===== config.mk =====
export PLATFORM = ihp-sg13g2
export DESIGN_NAME = sseg_dev
export DESIGN_NICKNAME = d
export VERILOG_FILES = /design/src/rtl/sseg_dev_pkg.sv /design/src/rtl/sseg_hex_decode.sv /design/src/rtl/sseg_dev.sv
export SDC_FILE = /design/constraint.sdc
export NUM_CORES = 1
export LEC_CHECK = 0
export ABC_CLOCK_PERIOD_IN_PS = 2700
export BUFFER_PORTS_ARGS = -buffer_cell sg13g2_buf_2
export CORE_MARGIN = 24
export CORE_UTILIZATION = 40
export CTS_CLUSTER_DIAMETER = 100
export CTS_CLUSTER_SIZE = 4
export DETAILED_ROUTE_END_ITERATION = 8
export PLACE_DENSITY_LB_ADDON = 0.2
export SLEW_MARGIN = 25
export SYNTH_ARGS = -nofsm -noshare
export SYNTH_HDL_FRONTEND = slang
export SYNTH_SLANG_ARGS = --single-unit
export TNS_END_PERCENT = 10

===== constraint.sdc =====
create_clock -name clk -period 2.7 [get_ports clk]
set_input_delay 0 -clock clk [delete_from_list [all_inputs] [get_ports clk]]
set_output_delay 0 -clock clk [all_outputs]
set_load 0.1 [all_outputs]

===== src/rtl/sseg_dev_pkg.sv =====
// Shared constants for the eight-digit serial seven-segment driver.
package sseg_dev_pkg;

  localparam int FRAME_BITS = 64;
  localparam int BIT_W      = $clog2(FRAME_BITS);

  // Active-high gfedcba patterns, entry 15 (F) first.
  localparam logic [15:0][6:0] HEX_SEG = {
    7'h71, 7'h79, 7'h5E, 7'h39, 7'h7C, 7'h77, 7'h6F, 7'h7F,
    7'h07, 7'h7D, 7'h6D, 7'h66, 7'h4F, 7'h5B, 7'h06, 7'h3F
  };

  typedef enum logic {
    ST_IDLE  = 1'b0,
    ST_SHIFT = 1'b1
  } sseg_state_e;

  function automatic logic [6:0] hex_seg(input logic [3:0] nibble);
    return HEX_SEG[nibble];
  endfunction

endpackage


===== src/rtl/sseg_hex_decode.sv =====
// One digit: hex nibble plus dp/blank controls to an active-low {dp,g..a} byte.
module sseg_hex_decode (
  input  logic [3:0] nibble,
  input  logic       dp_on,
  input  logic       blank,
  output logic [7:0] seg_n
);
  import sseg_dev_pkg::*;

  always_comb begin
    seg_n = 8'hFF;
    if (!blank) begin
      seg_n = ~{dp_on, hex_seg(nibble)};
    end
  end

endmodule


===== src/rtl/sseg_dev.sv =====
// Serial driver for the 8-digit display chain: one 64-bit frame per Start edge.
//
// state    | meaning
// ST_IDLE  | waiting for a synchronised Start edge, SEG_PEN=1, seg_clk low
// ST_SHIFT | clocking the captured frame out MSB first, SEG_PEN=0
module sseg_dev #(
  parameter int HALF_PER = 2
) (
  input  logic        clk,
  input  logic        rstn,
  input  logic        Start,
  input  logic        flash,
  input  logic [31:0] Hexs,
  input  logic [7:0]  point,
  input  logic [7:0]  LES,
  output logic        seg_clk,
  output logic        seg_clrn,
  output logic        seg_sout,
  output logic        SEG_PEN
);
  import sseg_dev_pkg::*;

  localparam int               PHASE_W      = (HALF_PER > 1) ? $clog2(HALF_PER) : 1;
  localparam logic [PHASE_W-1:0] PHASE_RELOAD = PHASE_W'(HALF_PER - 1);
  localparam logic [BIT_W-1:0]   BIT_LAST     = BIT_W'(FRAME_BITS - 1);

  logic [FRAME_BITS-1:0] frame_w;

  for (genvar i = 0; i < 8; i++) begin : g_digit
    sseg_hex_decode u_dec (
      .nibble (Hexs[4*i +: 4]),
      .dp_on  (point[i]),
      .blank  (flash & LES[i]),
      .seg_n  (frame_w[8*i +: 8])
    );
  end

  sseg_state_e           state_q, state_d;
  logic                  start_meta_q, start_sync_q, start_prev_q;
  logic [FRAME_BITS-1:0] shreg_q, shreg_d;
  logic [BIT_W-1:0]      bit_cnt_q, bit_cnt_d;
  logic [PHASE_W-1:0]    phase_q, phase_d;
  logic                  hi_q, hi_d;
  logic                  seg_clk_q, seg_clk_d;
  logic                  seg_sout_q, seg_sout_d;
  logic                  seg_pen_q, seg_pen_d;
  logic                  seg_clrn_q;
  logic                  start_edge;

  assign start_edge = start_sync_q & ~start_prev_q;

  always_comb begin
    state_d    = state_q;
    shreg_d    = shreg_q;
    bit_cnt_d  = bit_cnt_q;
    phase_d    = phase_q;
    hi_d       = hi_q;
    seg_clk_d  = seg_clk_q;
    seg_sout_d = seg_sout_q;
    seg_pen_d  = seg_pen_q;
    unique case (state_q)
      ST_IDLE: begin
        seg_clk_d = 1'b0;
        seg_pen_d = 1'b1;
        if (start_edge) begin
          state_d    = ST_SHIFT;
          shreg_d    = frame_w;
          seg_sout_d = frame_w[FRAME_BITS-1];
          bit_cnt_d  = BIT_LAST;
          phase_d    = PHASE_RELOAD;
          hi_d       = 1'b0;
          seg_pen_d  = 1'b0;
        end
      end
      ST_SHIFT: begin
        if (phase_q != '0) begin
          phase_d = phase_q - 1'b1;
        end else if (!hi_q) begin
          hi_d      = 1'b1;
          seg_clk_d = 1'b1;
          phase_d   = PHASE_RELOAD;
        end else if (bit_cnt_q == '0) begin
          state_d   = ST_IDLE;
          seg_clk_d = 1'b0;
          seg_pen_d = 1'b1;
          hi_d      = 1'b0;
        end else begin
          // Data and the falling clock move together so sout never changes while high.
          shreg_d    = shreg_q << 1;
          seg_sout_d = shreg_d[FRAME_BITS-1];
          bit_cnt_d  = bit_cnt_q - 1'b1;
          phase_d    = PHASE_RELOAD;
          hi_d       = 1'b0;
          seg_clk_d  = 1'b0;
        end
      end
      default: state_d = ST_IDLE;
    endcase
  end

  always_ff @(posedge clk or negedge rstn) begin
    if (!rstn) begin
      state_q      <= ST_IDLE;
      start_meta_q <= 1'b0;
      start_sync_q <= 1'b0;
      start_prev_q <= 1'b0;
      shreg_q      <= '0;
      bit_cnt_q    <= '0;
      phase_q      <= '0;
      hi_q         <= 1'b0;
      seg_clk_q    <= 1'b0;
      seg_sout_q   <= 1'b0;
      seg_pen_q    <= 1'b0;
      seg_clrn_q   <= 1'b0;
    end else begin
      state_q      <= state_d;
      start_meta_q <= Start;
      start_sync_q <= start_meta_q;
      start_prev_q <= start_sync_q;
      shreg_q      <= shreg_d;
      bit_cnt_q    <= bit_cnt_d;
      phase_q      <= phase_d;
      hi_q         <= hi_d;
      seg_clk_q    <= seg_clk_d;
      seg_sout_q   <= seg_sout_d;
      seg_pen_q    <= seg_pen_d;
      seg_clrn_q   <= 1'b1;
    end
  end

  assign seg_clk  = seg_clk_q;
  assign seg_sout = seg_sout_q;
  assign SEG_PEN  = seg_pen_q;
  assign seg_clrn = seg_clrn_q;

endmodule


Word-level counts from Yosys, hierarchy flattened
Memories as Yosys holds them, arrays and structs flattened.
Index checks and enable logic that the tools add are counted.

word-level totals
  register bits after elaboration = 79
  bits in latches = 0
  RAM bits = 0
  ROM bits = 896
  output and inout bits = 4
  logic and storage cells = 107
  memories = 8

operators by class
  add/sub/neg operators = 2
  multiply operators = 0
  div/mod/pow operators = 0
  magnitude comparators = 8
  equality and inequality tests = 5
  shift operators = 0
  multiplexer cells = 49
  bitwise operators = 19
  reduce and logical (&&, ||, !) cells = 4

memories
  name              depth  bits a word  read ports  clocked after memory_dff  wr ports  RTL line            text
  (name not given)  16     7            1           0                         0         sseg_dev_pkg.sv:19  return HEX_SEG[nibble];
  (name not given)  16     7            1           0                         0         sseg_dev_pkg.sv:19
  (name not given)  16     7            1           0                         0         sseg_dev_pkg.sv:19
  (name not given)  16     7            1           0                         0         sseg_dev_pkg.sv:19
  (name not given)  16     7            1           0                         0         sseg_dev_pkg.sv:19
  (name not given)  16     7            1           0                         0         sseg_dev_pkg.sv:19
  +2 memories       -      -            -           -                         -         -

operators by type and width
  operator               count
  $mux W63               4
  $pmux W63 S2           1
  $mux W8                8
  $not A8 Y8             8
  $mux W7                8
  $lt A4 B5 Y1 const B   8
  $mux W6                4
  $mux W1                17
  $pmux W1 S2            6
  $pmux W6 S2            1
  $and A1 B1 Y1          9
  $logic_not A6 Y1       1
  $ne A2 B2 Y1 const B   3
  $sub A6 B1 Y6 const B  1
  $ne A2 B1 Y1 const B   2
  $reduce_and A4 Y1      1
  $reduce_and A3 Y1      1
  $not A1 Y1             2
  $reduce_and A2 Y1      1
  $sub A1 B1 Y1 const B  1

Longest topological paths before layout
Gate-level depths: netlist of run 1.

  word-level depth = 6
  mapped depth = 7
  gate-level depth less buffers = 4

Cells and area by module
Synthesis of run 1 repeated with hierarchy kept, for this count alone.

second synthesis, totals
  cell total of the unflattened synthesis = 831
  area total of the unflattened synthesis = 12069.3 um2

by module, submodules not included
  module                                   times used  cells each  area each (um2)
  sseg_dev                                 1           496         8308.1
  sseg_hex_decode at g_digit[4].u_dec ...  4           40          446.3
  sseg_hex_decode at g_digit[1].u_dec ...  3           44          497.1
  sseg_hex_decode at g_digit[0].u_dec      1           43          484.4

Worst setup path after synthesis of run 1
No wires, ideal clock.

  kind = flip-flop to flip-flop
  from = reg bit_cnt_q[1]
  to = reg seg_sout_q (netlist: seg_sout)
  setup time = 0.120 ns
  data arrival time = 1.024 ns
  slack = 1.556 ns
  stages on the path, launching flop included = 7
  path buffers = 2
  path through = dfrbpq_1 > nor4_2 > a21o_1 > buf_8 > nand2_2 > buf_8 > mux2_1

between the ends
  word-level cells in the longest chain between the ends = 3

ends and longest elaborated chain
  what                         RTL line         text
  start, declared              sseg_dev.sv:41   logic [BIT_W-1:0] bit_cnt_q, bit_cnt_d;
  start signal, assigned       sseg_dev.sv:121  bit_cnt_q <= bit_cnt_d;
  $logic_not A6 Y1             sseg_dev.sv:82   end else if (bit_cnt_q == '0) begin
  $ne A2 B2 Y1 (no line)       -
  $reduce_and A4 Y1 (no line)  -
  end signal, assigned         sseg_dev.sv:125  seg_sout_q <= seg_sout_d;
  end, declared                sseg_dev.sv:45   logic seg_sout_q, seg_sout_d;

Every way passes these cells.
A chain may end at the register's enable or synchronous reset.

Final worst setup path of run 1
  from = reg bit_cnt_q[1]
  to = reg shreg_q[3]

between the ends
  word-level cells in the longest chain between the ends = 3

ends and longest elaborated chain
  what                         RTL line         text
  $logic_not A6 Y1             sseg_dev.sv:82
  $ne A2 B2 Y1 (no line)       -
  $reduce_and A4 Y1 (no line)  -
  end signal, assigned         sseg_dev.sv:120  shreg_q <= shreg_d;
  end, declared                sseg_dev.sv:40   logic [FRAME_BITS-1:0] shreg_q, shreg_d;

Every way passes these cells.

==> results of run 1 <==
-- worst max-delay path, cell delays in order, from the launching register on --
cell	delay, ns
dfrbpq_1	0.21
nor4_2	0.27
a21o_1	0.23
buf_1	0.17
buf_1	0.17
buf_1	0.21
nand3_1	0.12
o21ai_1	0.06
-- cell families after synthesis --
logic type,count (synthesis)
DFF,79
other,1
AOI/OAI and AO/OA,232
buffers and inverters,111
xor gates and xnor gates,1
and+or+nand+nor,302
muxes,19
-- Yosys cell counts (2+ instances only) --
| master | n | area, um^2 |
|---|---|---|
| nand2b_1 | 94 | 852.8 |
| nand3b_1 | 8 | 101.6 |
| a21oi_1 | 47 | 426.4 |
| nor4_1 | 9 | 97.98 |
| a22oi_1 | 20 | 217.0 |
| nor3_1 | 44 | 399.2 |
| o21ai_1 | 131 | 1188 |
| mux2_1 | 18 | 326.6 |
| and4_1 | 7 | 101.6 |
| or2_1 | 7 | 63.50 |
| a221oi_1 | 20 | 290.3 |
| or3_1 | 2 | 25.40 |
| buf_2 | 10 | 90.72 |
| buf_8 | 3 | 70.76 |
| a21o_1 | 13 | 165.1 |
| buf_1 | 58 | 420.9 |
| nor2b_1 | 14 | 127.0 |
| nand2_1 | 44 | 319.3 |
| nor2_1 | 16 | 116.1 |
| nand3_1 | 34 | 308.4 |
| dfrbpq_1 | 79 | 3870 |
| and2_1 | 19 | 172.4 |
| inv_1 | 39 | 212.3 |
-- stage by stage --
stage / total power [uW] / hold slack, ns / area [um^2] / cells
2_1_floorplan: 3920 / 0.03223 / 10110 / 745
3_3_place_gp: 4297 / 0.09296 / 10680 / 820
3_5_place_dp: 4335 / 0.09122 / 10680 / 820
4_1_cts: 5629 / 0.009353 / 11660 / 852
5_1_grt: 5928 / 0.02476 / 11660 / 852
6_report: 5610 / 0.01350 / 11660 / 852
-- state kept, by name, summed over array words and instances, names as in the netlist --
| signal | cells |
|---|---|
| seg_clrn | 1 |
| start_prev_q | 1 |
| state_q | 1 |
| phase_q | 1 |
| bit_cnt_q | 6 |
| start_meta_q | 1 |
| seg_clk | 1 |
| seg_sout | 1 |
| shreg_q | 63 |
| SEG_PEN | 1 |
| hi_q | 1 |
| start_sync_q | 1 |
-- what timing repair did --
action / 4_1_cts / 5_1_grt
hold endpoints to repair: 17 / 0
hold buffers: 14 / 0
endpoints found under the setup margin: 0 / 0
-- final timing paths --
path,to,slack (ns),startpoint,cells after the start
max in group asynchronous,shreg_q[59],1.67,rstn,5
worst min register to register,start_sync_q,0.19,start_meta_q,0
worst max register to register,shreg_q[3],1.13,bit_cnt_q[1],7
min in group asynchronous,start_meta_q,0.29,rstn,2
worst min-delay path,shreg_q[0],0.01,Hexs[0],3
worst max-delay path,shreg_q[3],1.13,bit_cnt_q[1],7
-- power breakdown --
part / switching, uW / internal, uW
Sequential: 191 / 2350
Clock: 370 / 886
Combinational: 1040 / 771
Total: 1600 / 4010
-- final cells by class --
cell class / instances / area, um^2 / area share, %
multi-input combinational: 554 / 5423 / 46.49
sequential: 79 / 3870 / 33.18
timing repair buffer: 161 / 1397 / 11.98
clock buffer: 17 / 749.3 / 6.424
inverter: 39 / 212.3 / 1.820
tie: 1 / 7.258 / 0.06222
clock inverter: 1 / 5.443 / 0.04666
-- layer usage --
layer | global-route usage, % | up-vias | part of all wire, %
Metal2 | 17.03 | 2586 | 54
Metal5 | 0 | - | 0.038
Metal3 | 10.34 | 178 | 43
Metal4 | 0.1447 | 3 | 3.5
Metal1 | - | 2874 | -
==> out/qor.csv, run 1 <==
stage,metric,value,unit
worst_setup_path,CP max FO,8,
detailed_routing,routed wl Metal4,735,um
sta,Slew Limit Headroom,84.44,%
sta,Sum Neg Setup Slack,0,ns
yosys,YS warnings,1,
sta,min cycle time layout,1.573,ns
global_routing,number of global-route vias before repair,5640,
sta,Final Cycle Share,58.28,%
worst_setup_path,Startpoint Class,flop,
clocking,H-tree depth,4,
detailed_routing,DR pass1 iterations,5,
yosys,"flops & latches, synth",79,
power,peak supply drop,0.006128,V
floorplanning,n_taps,0,
floorplanning,I/O pins,56,
detailed_routing,Metal2 Routed Length,11.31,mm
cells_and_area,fraction of layout cells with a size suffix above 1,8.920,%
clocking,CTS Root Cell,buf_8,
worst_setup_path,Setup Crit Path Kind,flop to flop,
global_routing,first-pass GRT wire length,34.38,mm
yosys,Syn Nets,797,
sta,final slew viol count,0,
yosys,Compound-Gate Fraction of Synth Area,22.77,%
sta,min setup slack post-route,1.127,ns
detailed_routing,DR WL Metal3,9.050,mm
global_routing,largest net degree at the start of global routing,17,
yosys,sequential area share after synthesis,38.28,%
sta,Worst Clk Skew,0.004105,ns
detailed_routing,Initial DRC Count,390,
clocking,post_cts resized,0,
cells_and_area,Area Overhead vs Synth,15.38,%
detailed_routing,Detail Route Antenna Nets,0,
worst_setup_path,CP Capture Type,flop,
clocking,worst skew pair latency,0.29,ns
detailed_routing,# DRC,0,
placement,post-DP HPWL,16.60,mm
detailed_routing,WL per Instance,24.76,um
sta,Hold Fails Final Rpt,0,
status,status,finished with violations,
cells_and_area,Final #Nets,905,
cells_and_area,"commonest non-fill, non-tap cells in the layout","131 x o21ai_1, 94 x nand2b_1, 91 x buf_1",
placement,DP Worst Slack,1.128,ns
yosys,Synth cell types,32,
floorplanning,die width,207.0,um
yosys,Post-Syn Instances,745,
detailed_routing,vias per cell,6.621,
flow_run,max cap viols,0,
clocking,# Post-CTS Setup Buffers,0,
cells_and_area,Fillers,1520,
clocking,Worst-path clk slew,0.03,ns
power,Static Leak,0.8721,uW
floorplanning,Die Y,207.0,um
floorplanning,Die ar.,42840,um^2
yosys,simple-gate share of the synthesized area,27.12,%
cells_and_area,"Core Util, Final",47.37,%
status,violated checks,fanout limit,
floorplanning,initial core utilization,41.06,%
cells_and_area,"most common cell after layout, fill and taps aside",o21ai_1,
yosys,mux contribution to synthesized area,3.608,%
yosys,XOR/XNOR Fraction of Synth Area,0.1436,%
yosys,largest family of logic cells by synthesized area,simple AND/OR/NAND/NOR gates,
global_routing,GRT Overall Usage,6.693,%
sta,# setup viols final,0,
clocking,clock buffer depth,2,
sta,Worst-Margin Slew,0.3901,ns
placement,number of port buffers,55,
sta,RSZ-0062 raised after global routing,no,
sta,max-fanout violation count,1,
placement,Final GP Congestion,0.4818,
clocking,CTS tree,done,
hold_path,type of the worst min-delay path,primary input to flop,
yosys,synthesized area,10110,um^2
clocking,TritonCTS buffer count,17,
global_routing,initial antenna violation count,0,
yosys,"Primary FF master, synth",dfrbpq_1,
floorplanning,core area,24620,um^2
floorplanning,site row count,41,
power,PwrDens,480.9,nW/um^2
worst_setup_path,WP data arrival,1.73,ns
cells_and_area,n_diodes,0,
worst_setup_path,CP Data Required Time,2.86,ns
detailed_routing,Post-Route WL,21.10,mm
sta,FMAX,0.6355,GHz
yosys,Avg Inst Size Synth,13.57,um^2
detailed_routing,DR vias,5641,
clocking,clock sinks,79,
global_routing,total grt overflow,0,
No activity file was read; power rests on OpenSTA's default activity.
==> run 2: changes to the inputs <==
--- a/config.mk
+++ b/config.mk
@@ -5,7 +5,7 @@
 export SDC_FILE = /design/constraint.sdc
 export NUM_CORES = 1
 export LEC_CHECK = 0
-export ABC_CLOCK_PERIOD_IN_PS = 2700
+export ABC_CLOCK_PERIOD_IN_PS = 1500
 export BUFFER_PORTS_ARGS = -buffer_cell sg13g2_buf_2
 export CORE_MARGIN = 24
 export CORE_UTILIZATION = 40
==> constraint.sdc (replaced) <==
create_clock -name clk -period 1.5 [get_ports clk]
set_input_delay 0 -clock clk [delete_from_list [all_inputs] [get_ports clk]]
set_output_delay 0 -clock clk [all_outputs]
set_load 0.1 [all_outputs]
==> out/qor.csv, run 2 (synthesized netlist as in run 1, its figures left out) <==
stage,metric,value,unit,change
worst_setup_path,CP Cell Sequence,"nor4_2, buf_1, a21oi_2, buf_2, nor2_1, a221oi_1",,"was nor4_2, a21o_1, buf_1, buf_1, buf_1, nand3_1, o21ai_1"
sta,max-fanout violation count,1,,unchanged
clocking,clock sinks,79,,unchanged
sta,final slew viol count,0,,unchanged
status,violated checks,fanout limit,,unchanged
hold_path,type of the worst min-delay path,primary input to flop,,unchanged
clocking,CTS tree,done,,unchanged
sta,min cycle time layout,1.327,ns,was 1.573 ns
detailed_routing,vias per cell,6.467,,was 6.621
status,status,finished with violations,,unchanged
cells_and_area,top flop regs,"shreg_q x63, bit_cnt_q x6",,unchanged
placement,post-DP HPWL,16.78,mm,was 16.60 mm
worst_setup_path,CP Capture Type,flop,,unchanged
worst_setup_path,"slowest stage delay, CP",0.22,ns,was 0.27 ns
floorplanning,die width,207.0,um,unchanged
global_routing,total grt overflow,0,,unchanged
floorplanning,initial core utilization,41.06,%,unchanged
detailed_routing,# DRC,0,,unchanged
hold_path,hold worst-path end,shreg_q[33],,was shreg_q[0]
cells_and_area,Final #Nets,918,,was 905
detailed_routing,Max Used Layer,Metal4,,was Metal5
clocking,worst skew pair latency,0.29,ns,about the same
sta,FMAX,0.7538,GHz,was 0.6355 GHz
cells_and_area,Largest register FFs,63,,unchanged
floorplanning,Die ar.,42840,um^2,unchanged
worst_setup_path,CP Data Required Time,1.66,ns,was 2.86 ns
worst_setup_path,Worst R2R Setup Slack,0.17,ns,was 1.13 ns
sta,Slew Limit Headroom,89.62,%,was 84.44%
cells_and_area,Area Overhead vs Synth,16.69,%,was 15.38%
clocking,TritonCTS buffer count,17,,unchanged
detailed_routing,DR pass1 iterations,4,,was 5
clocking,H-tree depth,4,,unchanged
sta,Worst Clk Skew,0.005186,ns,was 0.004105 ns
power,peak supply drop,0.02847,V,was 0.006128 V
detailed_routing,Metal2 Routed Length,11.31,mm,about the same
sta,RSZ-0062 raised after global routing,no,,unchanged
global_routing,GRT Overall Usage,6.762,%,was 6.693%
cells_and_area,largest reg by FF count,shreg_q,,unchanged
cells_and_area,fraction of layout cells with a size suffix above 1,9.711,%,was 8.920%
floorplanning,site row count,41,,unchanged
cells_and_area,"most common cell after layout, fill and taps aside",o21ai_1,,unchanged
flow_run,max cap viols,0,,unchanged
detailed_routing,routed wl Metal4,431,um,was 735 um
worst_setup_path,Setup Crit Path Kind,flop to flop,,unchanged
hold_path,hold path depth,3,,unchanged
worst_setup_path,reg2reg start,bit_cnt_q[1],,unchanged
placement,Post-Place Cell Area,10780,um^2,was 10680 um^2
detailed_routing,Initial DRC Count,292,,was 390
worst_setup_path,Startpoint Class,flop,,unchanged
cells_and_area,Fillers,1474,,was 1520
worst_setup_path,cells on worst reg2reg path,6,,was 7
global_routing,first-pass GRT wire length,34.54,mm,was 34.38 mm
floorplanning,n_taps,0,,unchanged
sta,Worst-Margin Slew,0.2603,ns,was 0.3901 ns
sta,Hold Fails Final Rpt,0,,unchanged
cells_and_area,area of the multi-input gates,5423,um^2,unchanged
sta,min setup slack post-route,0.1735,ns,was 1.127 ns
cells_and_area,"Core Util, Final",47.91,%,was 47.37%
worst_setup_path,WP data arrival,1.48,ns,was 1.73 ns
worst_setup_path,CP max FO,8,,unchanged
detailed_routing,Detail Route Antenna Nets,0,,unchanged
floorplanning,I/O pins,56,,unchanged
clocking,CTS Root Cell,buf_8,,unchanged
placement,Final GP Congestion,0.4883,,was 0.4818
detailed_routing,Post-Route WL,21.34,mm,was 21.10 mm
cells_and_area,n_diodes,0,,unchanged
global_routing,initial antenna violation count,0,,unchanged
sta,Final Cycle Share,88.44,%,was 58.28%
cells_and_area,"commonest non-fill, non-tap cells in the layout","131 x o21ai_1, 94 x nand2b_1, 94 x buf_1",,"was 131 x o21ai_1, 94 x nand2b_1, 91 x buf_1"
floorplanning,Die Y,207.0,um,unchanged
sta,# setup viols final,0,,unchanged
sta,Sum Neg Setup Slack,0,ns,unchanged
detailed_routing,WL per Instance,24.67,um,was 24.76 um
cells_and_area,Reg area,3870,um^2,unchanged
placement,DP Worst Slack,0.2149,ns,was 1.128 ns
worst_setup_path,Crit-path slowest cell,dfrbpq_1,,was nor4_2
global_routing,largest net degree at the start of global routing,17,,unchanged
hold_path,min-delay src,Hexs[17],,was Hexs[0]
detailed_routing,DR WL Metal3,9.599,mm,was 9.050 mm
clocking,Worst-path clk slew,0.03,ns,about the same
placement,number of port buffers,55,,unchanged
worst_setup_path,reg2reg end,bit_cnt_q[3],,was shreg_q[3]
cells_and_area,design area,11800,um^2,was 11660 um^2
detailed_routing,DR vias,5594,,was 5641
power,Static Leak,0.8757,uW,was 0.8721 uW
floorplanning,core area,24620,um^2,unchanged
power,PwrDens,860.9,nW/um^2,was 480.9 nW/um^2
clocking,clock buffer depth,2,,unchanged
global_routing,number of global-route vias before repair,5670,,was 5640
==> run 2: changes by cell type in the layout (fill, tap and decap cells not counted) <==
cell	before	now
buf_1	91	94
buf_2	56	63
buf_4	0	1
dlygate4sd3_1	14	16
==> run 2: power by group <==
group	switching (uW)	internal, uW
Sequential	334	4240
Clock	678	1600
Combinational	1880	1430
==> run 2: how the worst max path moves through the flow <==
stage                       from           end  depth (start not counted)
floorplan           bit_cnt_q[1]      seg_sout                          6
global placement         state_q   shreg_q[15]                          6
detailed placement  bit_cnt_q[1]  bit_cnt_q[3]                          6
CTS                 bit_cnt_q[1]   shreg_q[44]                          5
global route        bit_cnt_q[1]  bit_cnt_q[3]                          6
finish              bit_cnt_q[1]  bit_cnt_q[3]                          6
==> run 2: layout make-up <==
type                    count  area share [%]
flip-flops and latches     79           32.81
repair buffers            174           12.97
clock buffers              17           6.352
tie cells                   1         0.06152
clock inverters             1         0.04614
inverters                  39           1.799
multi-input cells         554           45.97
==> run 2: what timing repair did <==
| item | 4_1_cts | 5_1_grt |
|---|---|---|
| hold buffers | 16 | 0 |
| resized for setup | 0 | 0 |
| setup buffers | 0 | 0 |
| hold endpoints to repair | 15 | 0 |
==> run 2: metal layers <==
| metal | GRT usage [%] | vias up |
|---|---|---|
| Metal4 | 0 | 0 |
| Metal5 | 0 | - |
| Metal1 | - | 2896 |
| Metal3 | 11.13 | 108 |
| Metal2 | 16.47 | 2590 |
==> run 2: through the flow <==
stage | cells | total power, uW | hold WS [ns]
6_report | 865 | 10160 | 0.01600
5_1_grt | 865 | 10740 | 0.01606
4_1_cts | 865 | 10180 | 0.0005480
3_5_place_dp | 831 | 7855 | 0.09600
3_3_place_gp | 831 | 7788 | 0.09530
2_1_floorplan | 745 | 7056 | 0.03223
==> run 2: critical path, delay by kind of cell, from the launching register on <==
kind	cells	cell delay [ns]
buffers and inverters	2	0.32
AO/OA/AOI/OAI	2	0.28
AND/OR/NAND/NOR	2	0.38
flip-flops	1	0.22
==> run 3: changes to the inputs <==
--- a/config.mk
+++ b/config.mk
@@ -12,7 +12,8 @@
 export CTS_CLUSTER_DIAMETER = 100
 export CTS_CLUSTER_SIZE = 4
 export DETAILED_ROUTE_END_ITERATION = 8
-export PLACE_DENSITY_LB_ADDON = 0.2
+export MAX_ROUTING_LAYER = Metal4
+export PLACE_DENSITY = 0.56
 export SLEW_MARGIN = 25
 export SYNTH_ARGS = -nofsm -noshare
 export SYNTH_HDL_FRONTEND = slang
==> constraint.sdc (replaced) <==
create_clock -name clk -period 1.5 [get_ports clk]
set_input_delay 0.075 -clock clk [delete_from_list [all_inputs] [get_ports clk]]
set_output_delay 0.075 -clock clk [all_outputs]
set_load 0.1 [all_outputs]
==> out/qor.csv, run 3 (synthesized netlist as in run 1, its figures left out) <==
stage,metric,value,unit,change
global_routing,largest net degree at the start of global routing,17,,unchanged
cells_and_area,Fillers,1548,,was 1474
detailed_routing,WL per Instance,25.67,um,was 24.67 um
detailed_routing,# DRC,0,,unchanged
worst_setup_path,cells on worst reg2reg path,6,,unchanged
clocking,H-tree depth,4,,unchanged
sta,RSZ-0062 raised after global routing,no,,unchanged
worst_setup_path,CP max FO,8,,unchanged
worst_setup_path,Worst R2R Setup Slack,0.19,ns,was 0.17 ns
detailed_routing,Metal2 Routed Length,11.57,mm,was 11.31 mm
floorplanning,core area,24620,um^2,unchanged
cells_and_area,Final #Nets,902,,was 918
power,Seq pwr share,45.0,%,about the same
flow_run,max cap viols,0,,unchanged
cells_and_area,Non-Filler Instances,849,,was 865
detailed_routing,DR pass1 iterations,5,,was 4
sta,Sum Neg Setup Slack,0,ns,unchanged
floorplanning,die width,207.0,um,unchanged
global_routing,GRT Overall Usage,9.443,%,was 6.762%
clocking,CTS Root Cell,buf_8,,unchanged
sta,max-fanout violation count,1,,unchanged
clocking,TritonCTS buffer count,17,,unchanged
placement,Post-Place Cell Area,10770,um^2,was 10780 um^2
clocking,clock sinks,79,,unchanged
power,Clock Power Share,22.4,%,about the same
global_routing,first-pass GRT wire length,34.99,mm,was 34.54 mm
detailed_routing,Max Used Layer,Metal4,,unchanged
clocking,Worst-path clk slew,0.03,ns,about the same
floorplanning,I/O pins,56,,unchanged
placement,number of port buffers,55,,unchanged
placement,Final GP Congestion,0.6087,,was 0.4883
clocking,Post-CTS Hold Buffers,1,,was 16
cells_and_area,Largest register FFs,63,,unchanged
power,combinational share of power,32.6,%,about the same
floorplanning,Die ar.,42840,um^2,unchanged
cells_and_area,Area Overhead vs Synth,14.18,%,was 16.69%
worst_setup_path,WP data arrival,1.46,ns,was 1.48 ns
cells_and_area,"most common cell after layout, fill and taps aside",o21ai_1,,unchanged
worst_setup_path,reg2reg start,bit_cnt_q[1],,unchanged
detailed_routing,DR WL Metal3,9.580,mm,was 9.599 mm
power,Psw,2908,uW,was 2894 uW
cells_and_area,"commonest non-fill, non-tap cells in the layout","131 x o21ai_1, 94 x nand2b_1, 94 x buf_1",,unchanged
worst_setup_path,Setup Crit Path Kind,flop to flop,,unchanged
floorplanning,initial core utilization,41.06,%,unchanged
worst_setup_path,CP Capture Type,flop,,unchanged
power,peak supply drop,0.01292,V,was 0.02847 V
worst_setup_path,Startpoint Class,flop,,unchanged
status,violated checks,fanout limit,,unchanged
cells_and_area,top flop regs,"shreg_q x63, bit_cnt_q x6",,unchanged
clocking,clock buffer depth,2,,unchanged
global_routing,initial antenna violation count,0,,unchanged
floorplanning,n_taps,0,,unchanged
sta,Hold Fails Final Rpt,0,,unchanged
placement,cell count after placement,830,,was 831
sta,Final Cycle Share,87.20,%,was 88.44%
cells_and_area,design area,11540,um^2,was 11800 um^2
detailed_routing,vias per cell,6.588,,was 6.467
power,switching share of total power,28.65,%,was 28.49%
cells_and_area,n_diodes,0,,unchanged
global_routing,total grt overflow,0,,unchanged
clocking,worst skew pair latency,0.30,ns,was 0.29 ns
detailed_routing,Post-Route WL,21.79,mm,was 21.34 mm
sta,Worst Clk Skew,0.007049,ns,was 0.005186 ns
detailed_routing,DR vias,5593,,was 5594
sta,Worst-Margin Slew,0.2565,ns,was 0.2603 ns
cells_and_area,fraction of layout cells with a size suffix above 1,9.776,%,was 9.711%
clocking,post_cts resized,0,,unchanged
status,status,finished with violations,,unchanged
worst_setup_path,reg2reg end,shreg_q[57],,was bit_cnt_q[3]
cells_and_area,largest reg by FF count,shreg_q,,unchanged
sta,# setup viols final,0,,unchanged
power,Static Leak,0.8727,uW,was 0.8757 uW
power,internal power,7241,uW,was 7262 uW
sta,final slew viol count,0,,unchanged
global_routing,number of global-route vias before repair,5625,,was 5670
sta,min cycle time layout,1.308,ns,was 1.327 ns
placement,post-DP HPWL,17.07,mm,was 16.78 mm
detailed_routing,routed wl Metal4,644,um,was 431 um
sta,Slew Limit Headroom,89.77,%,was 89.62%
detailed_routing,Detail Route Antenna Nets,0,,unchanged
floorplanning,Die Y,207.0,um,unchanged
power,PwrDens,879.3,nW/um^2,was 860.9 nW/um^2
hold_path,type of the worst min-delay path,primary input to async pin,,was primary input to flop
clocking,# Post-CTS Setup Buffers,0,,unchanged
floorplanning,site row count,41,,unchanged
detailed_routing,Initial DRC Count,419,,was 292
clocking,CTS tree,done,,unchanged
worst_setup_path,CP Data Required Time,1.66,ns,about the same
sta,FMAX,0.7645,GHz,was 0.7538 GHz
## run 3: changes by cell type in the layout (fill, tap and decap cells not counted), sizes merged
cell         delta
dlygate4sd3    -15
buf             -1
## run 3: layout make-up
class / instances / area, um^2 / share of cell area [%]
tie: 1 / 7.258 / 0.06287
timing repair buffer: 158 / 1276 / 11.05
sequential: 79 / 3870 / 33.53
clock inverter: 1 / 5.443 / 0.04716
inverter: 39 / 212.3 / 1.839
clock buffer: 17 / 749.3 / 6.492
multi-input combinational: 554 / 5423 / 46.98
## run 3: how the worst max path moves through the flow
stage / startpoint / end / slack, ns / cells past startpoint
2_1_floorplan: bit_cnt_q[1] / seg_sout / 0.36 / 6
3_3_place_gp: bit_cnt_q[1] / bit_cnt_q[3] / 0.26 / 5
3_5_place_dp: bit_cnt_q[1] / shreg_q[11] / 0.20 / 6
4_1_cts: bit_cnt_q[1] / shreg_q[57] / 0.20 / 6
5_1_grt: bit_cnt_q[1] / bit_cnt_q[3] / 0.08 / 5
6_report: bit_cnt_q[1] / shreg_q[57] / 0.19 / 6
## run 3: routing by layer
| layer | global-route usage, % | vias up |
|---|---|---|
| Metal4 | 0.09299 | 0 |
| Metal5 | - | - |
| Metal2 | 17.49 | 2562 |
| Metal3 | 10.46 | 162 |
| Metal1 | - | 2869 |
## run 3: through the flow
| step | util (%) | worst slack (ns) | hold WS [ns] | total power, uW |
|---|---|---|---|---|
| 5_1_grt | 46.88 | 0.08119 | 0.007498 | 10730 |
| 4_1_cts | 46.88 | 0.1964 | 0.01745 | 10190 |
| 6_report | 46.88 | 0.1919 | 0.02222 | 10150 |
| 2_1_floorplan | - | 0.3560 | 0.1072 | 7056 |
| 3_3_place_gp | 43.75 | 0.2578 | 0.1720 | 7804 |
| 3_5_place_dp | 43.75 | 0.1973 | 0.1698 | 7873 |
## run 3: power groups by stage
| stage | Sequential [uW] | Combinational [uW] | Clock (uW) |
|---|---|---|---|
| finish | 4570 | 3310 | 2280 |
| global route | 4640 | 3710 | 2380 |
| CTS | 4570 | 3310 | 2310 |
| detailed placement | 4590 | 3280 | 0 |
| global placement | 4580 | 3220 | 0 |
| floorplan | 4600 | 2460 | 0 |
## run 3: worst max-delay path, stage by stage, from the launching register on
cell,delay (ns)
dfrbpq_1,0.21
nor4_2,0.21
a21o_1,0.18
buf_1,0.17
buf_1,0.21
nand3_1,0.12
o21ai_1,0.06
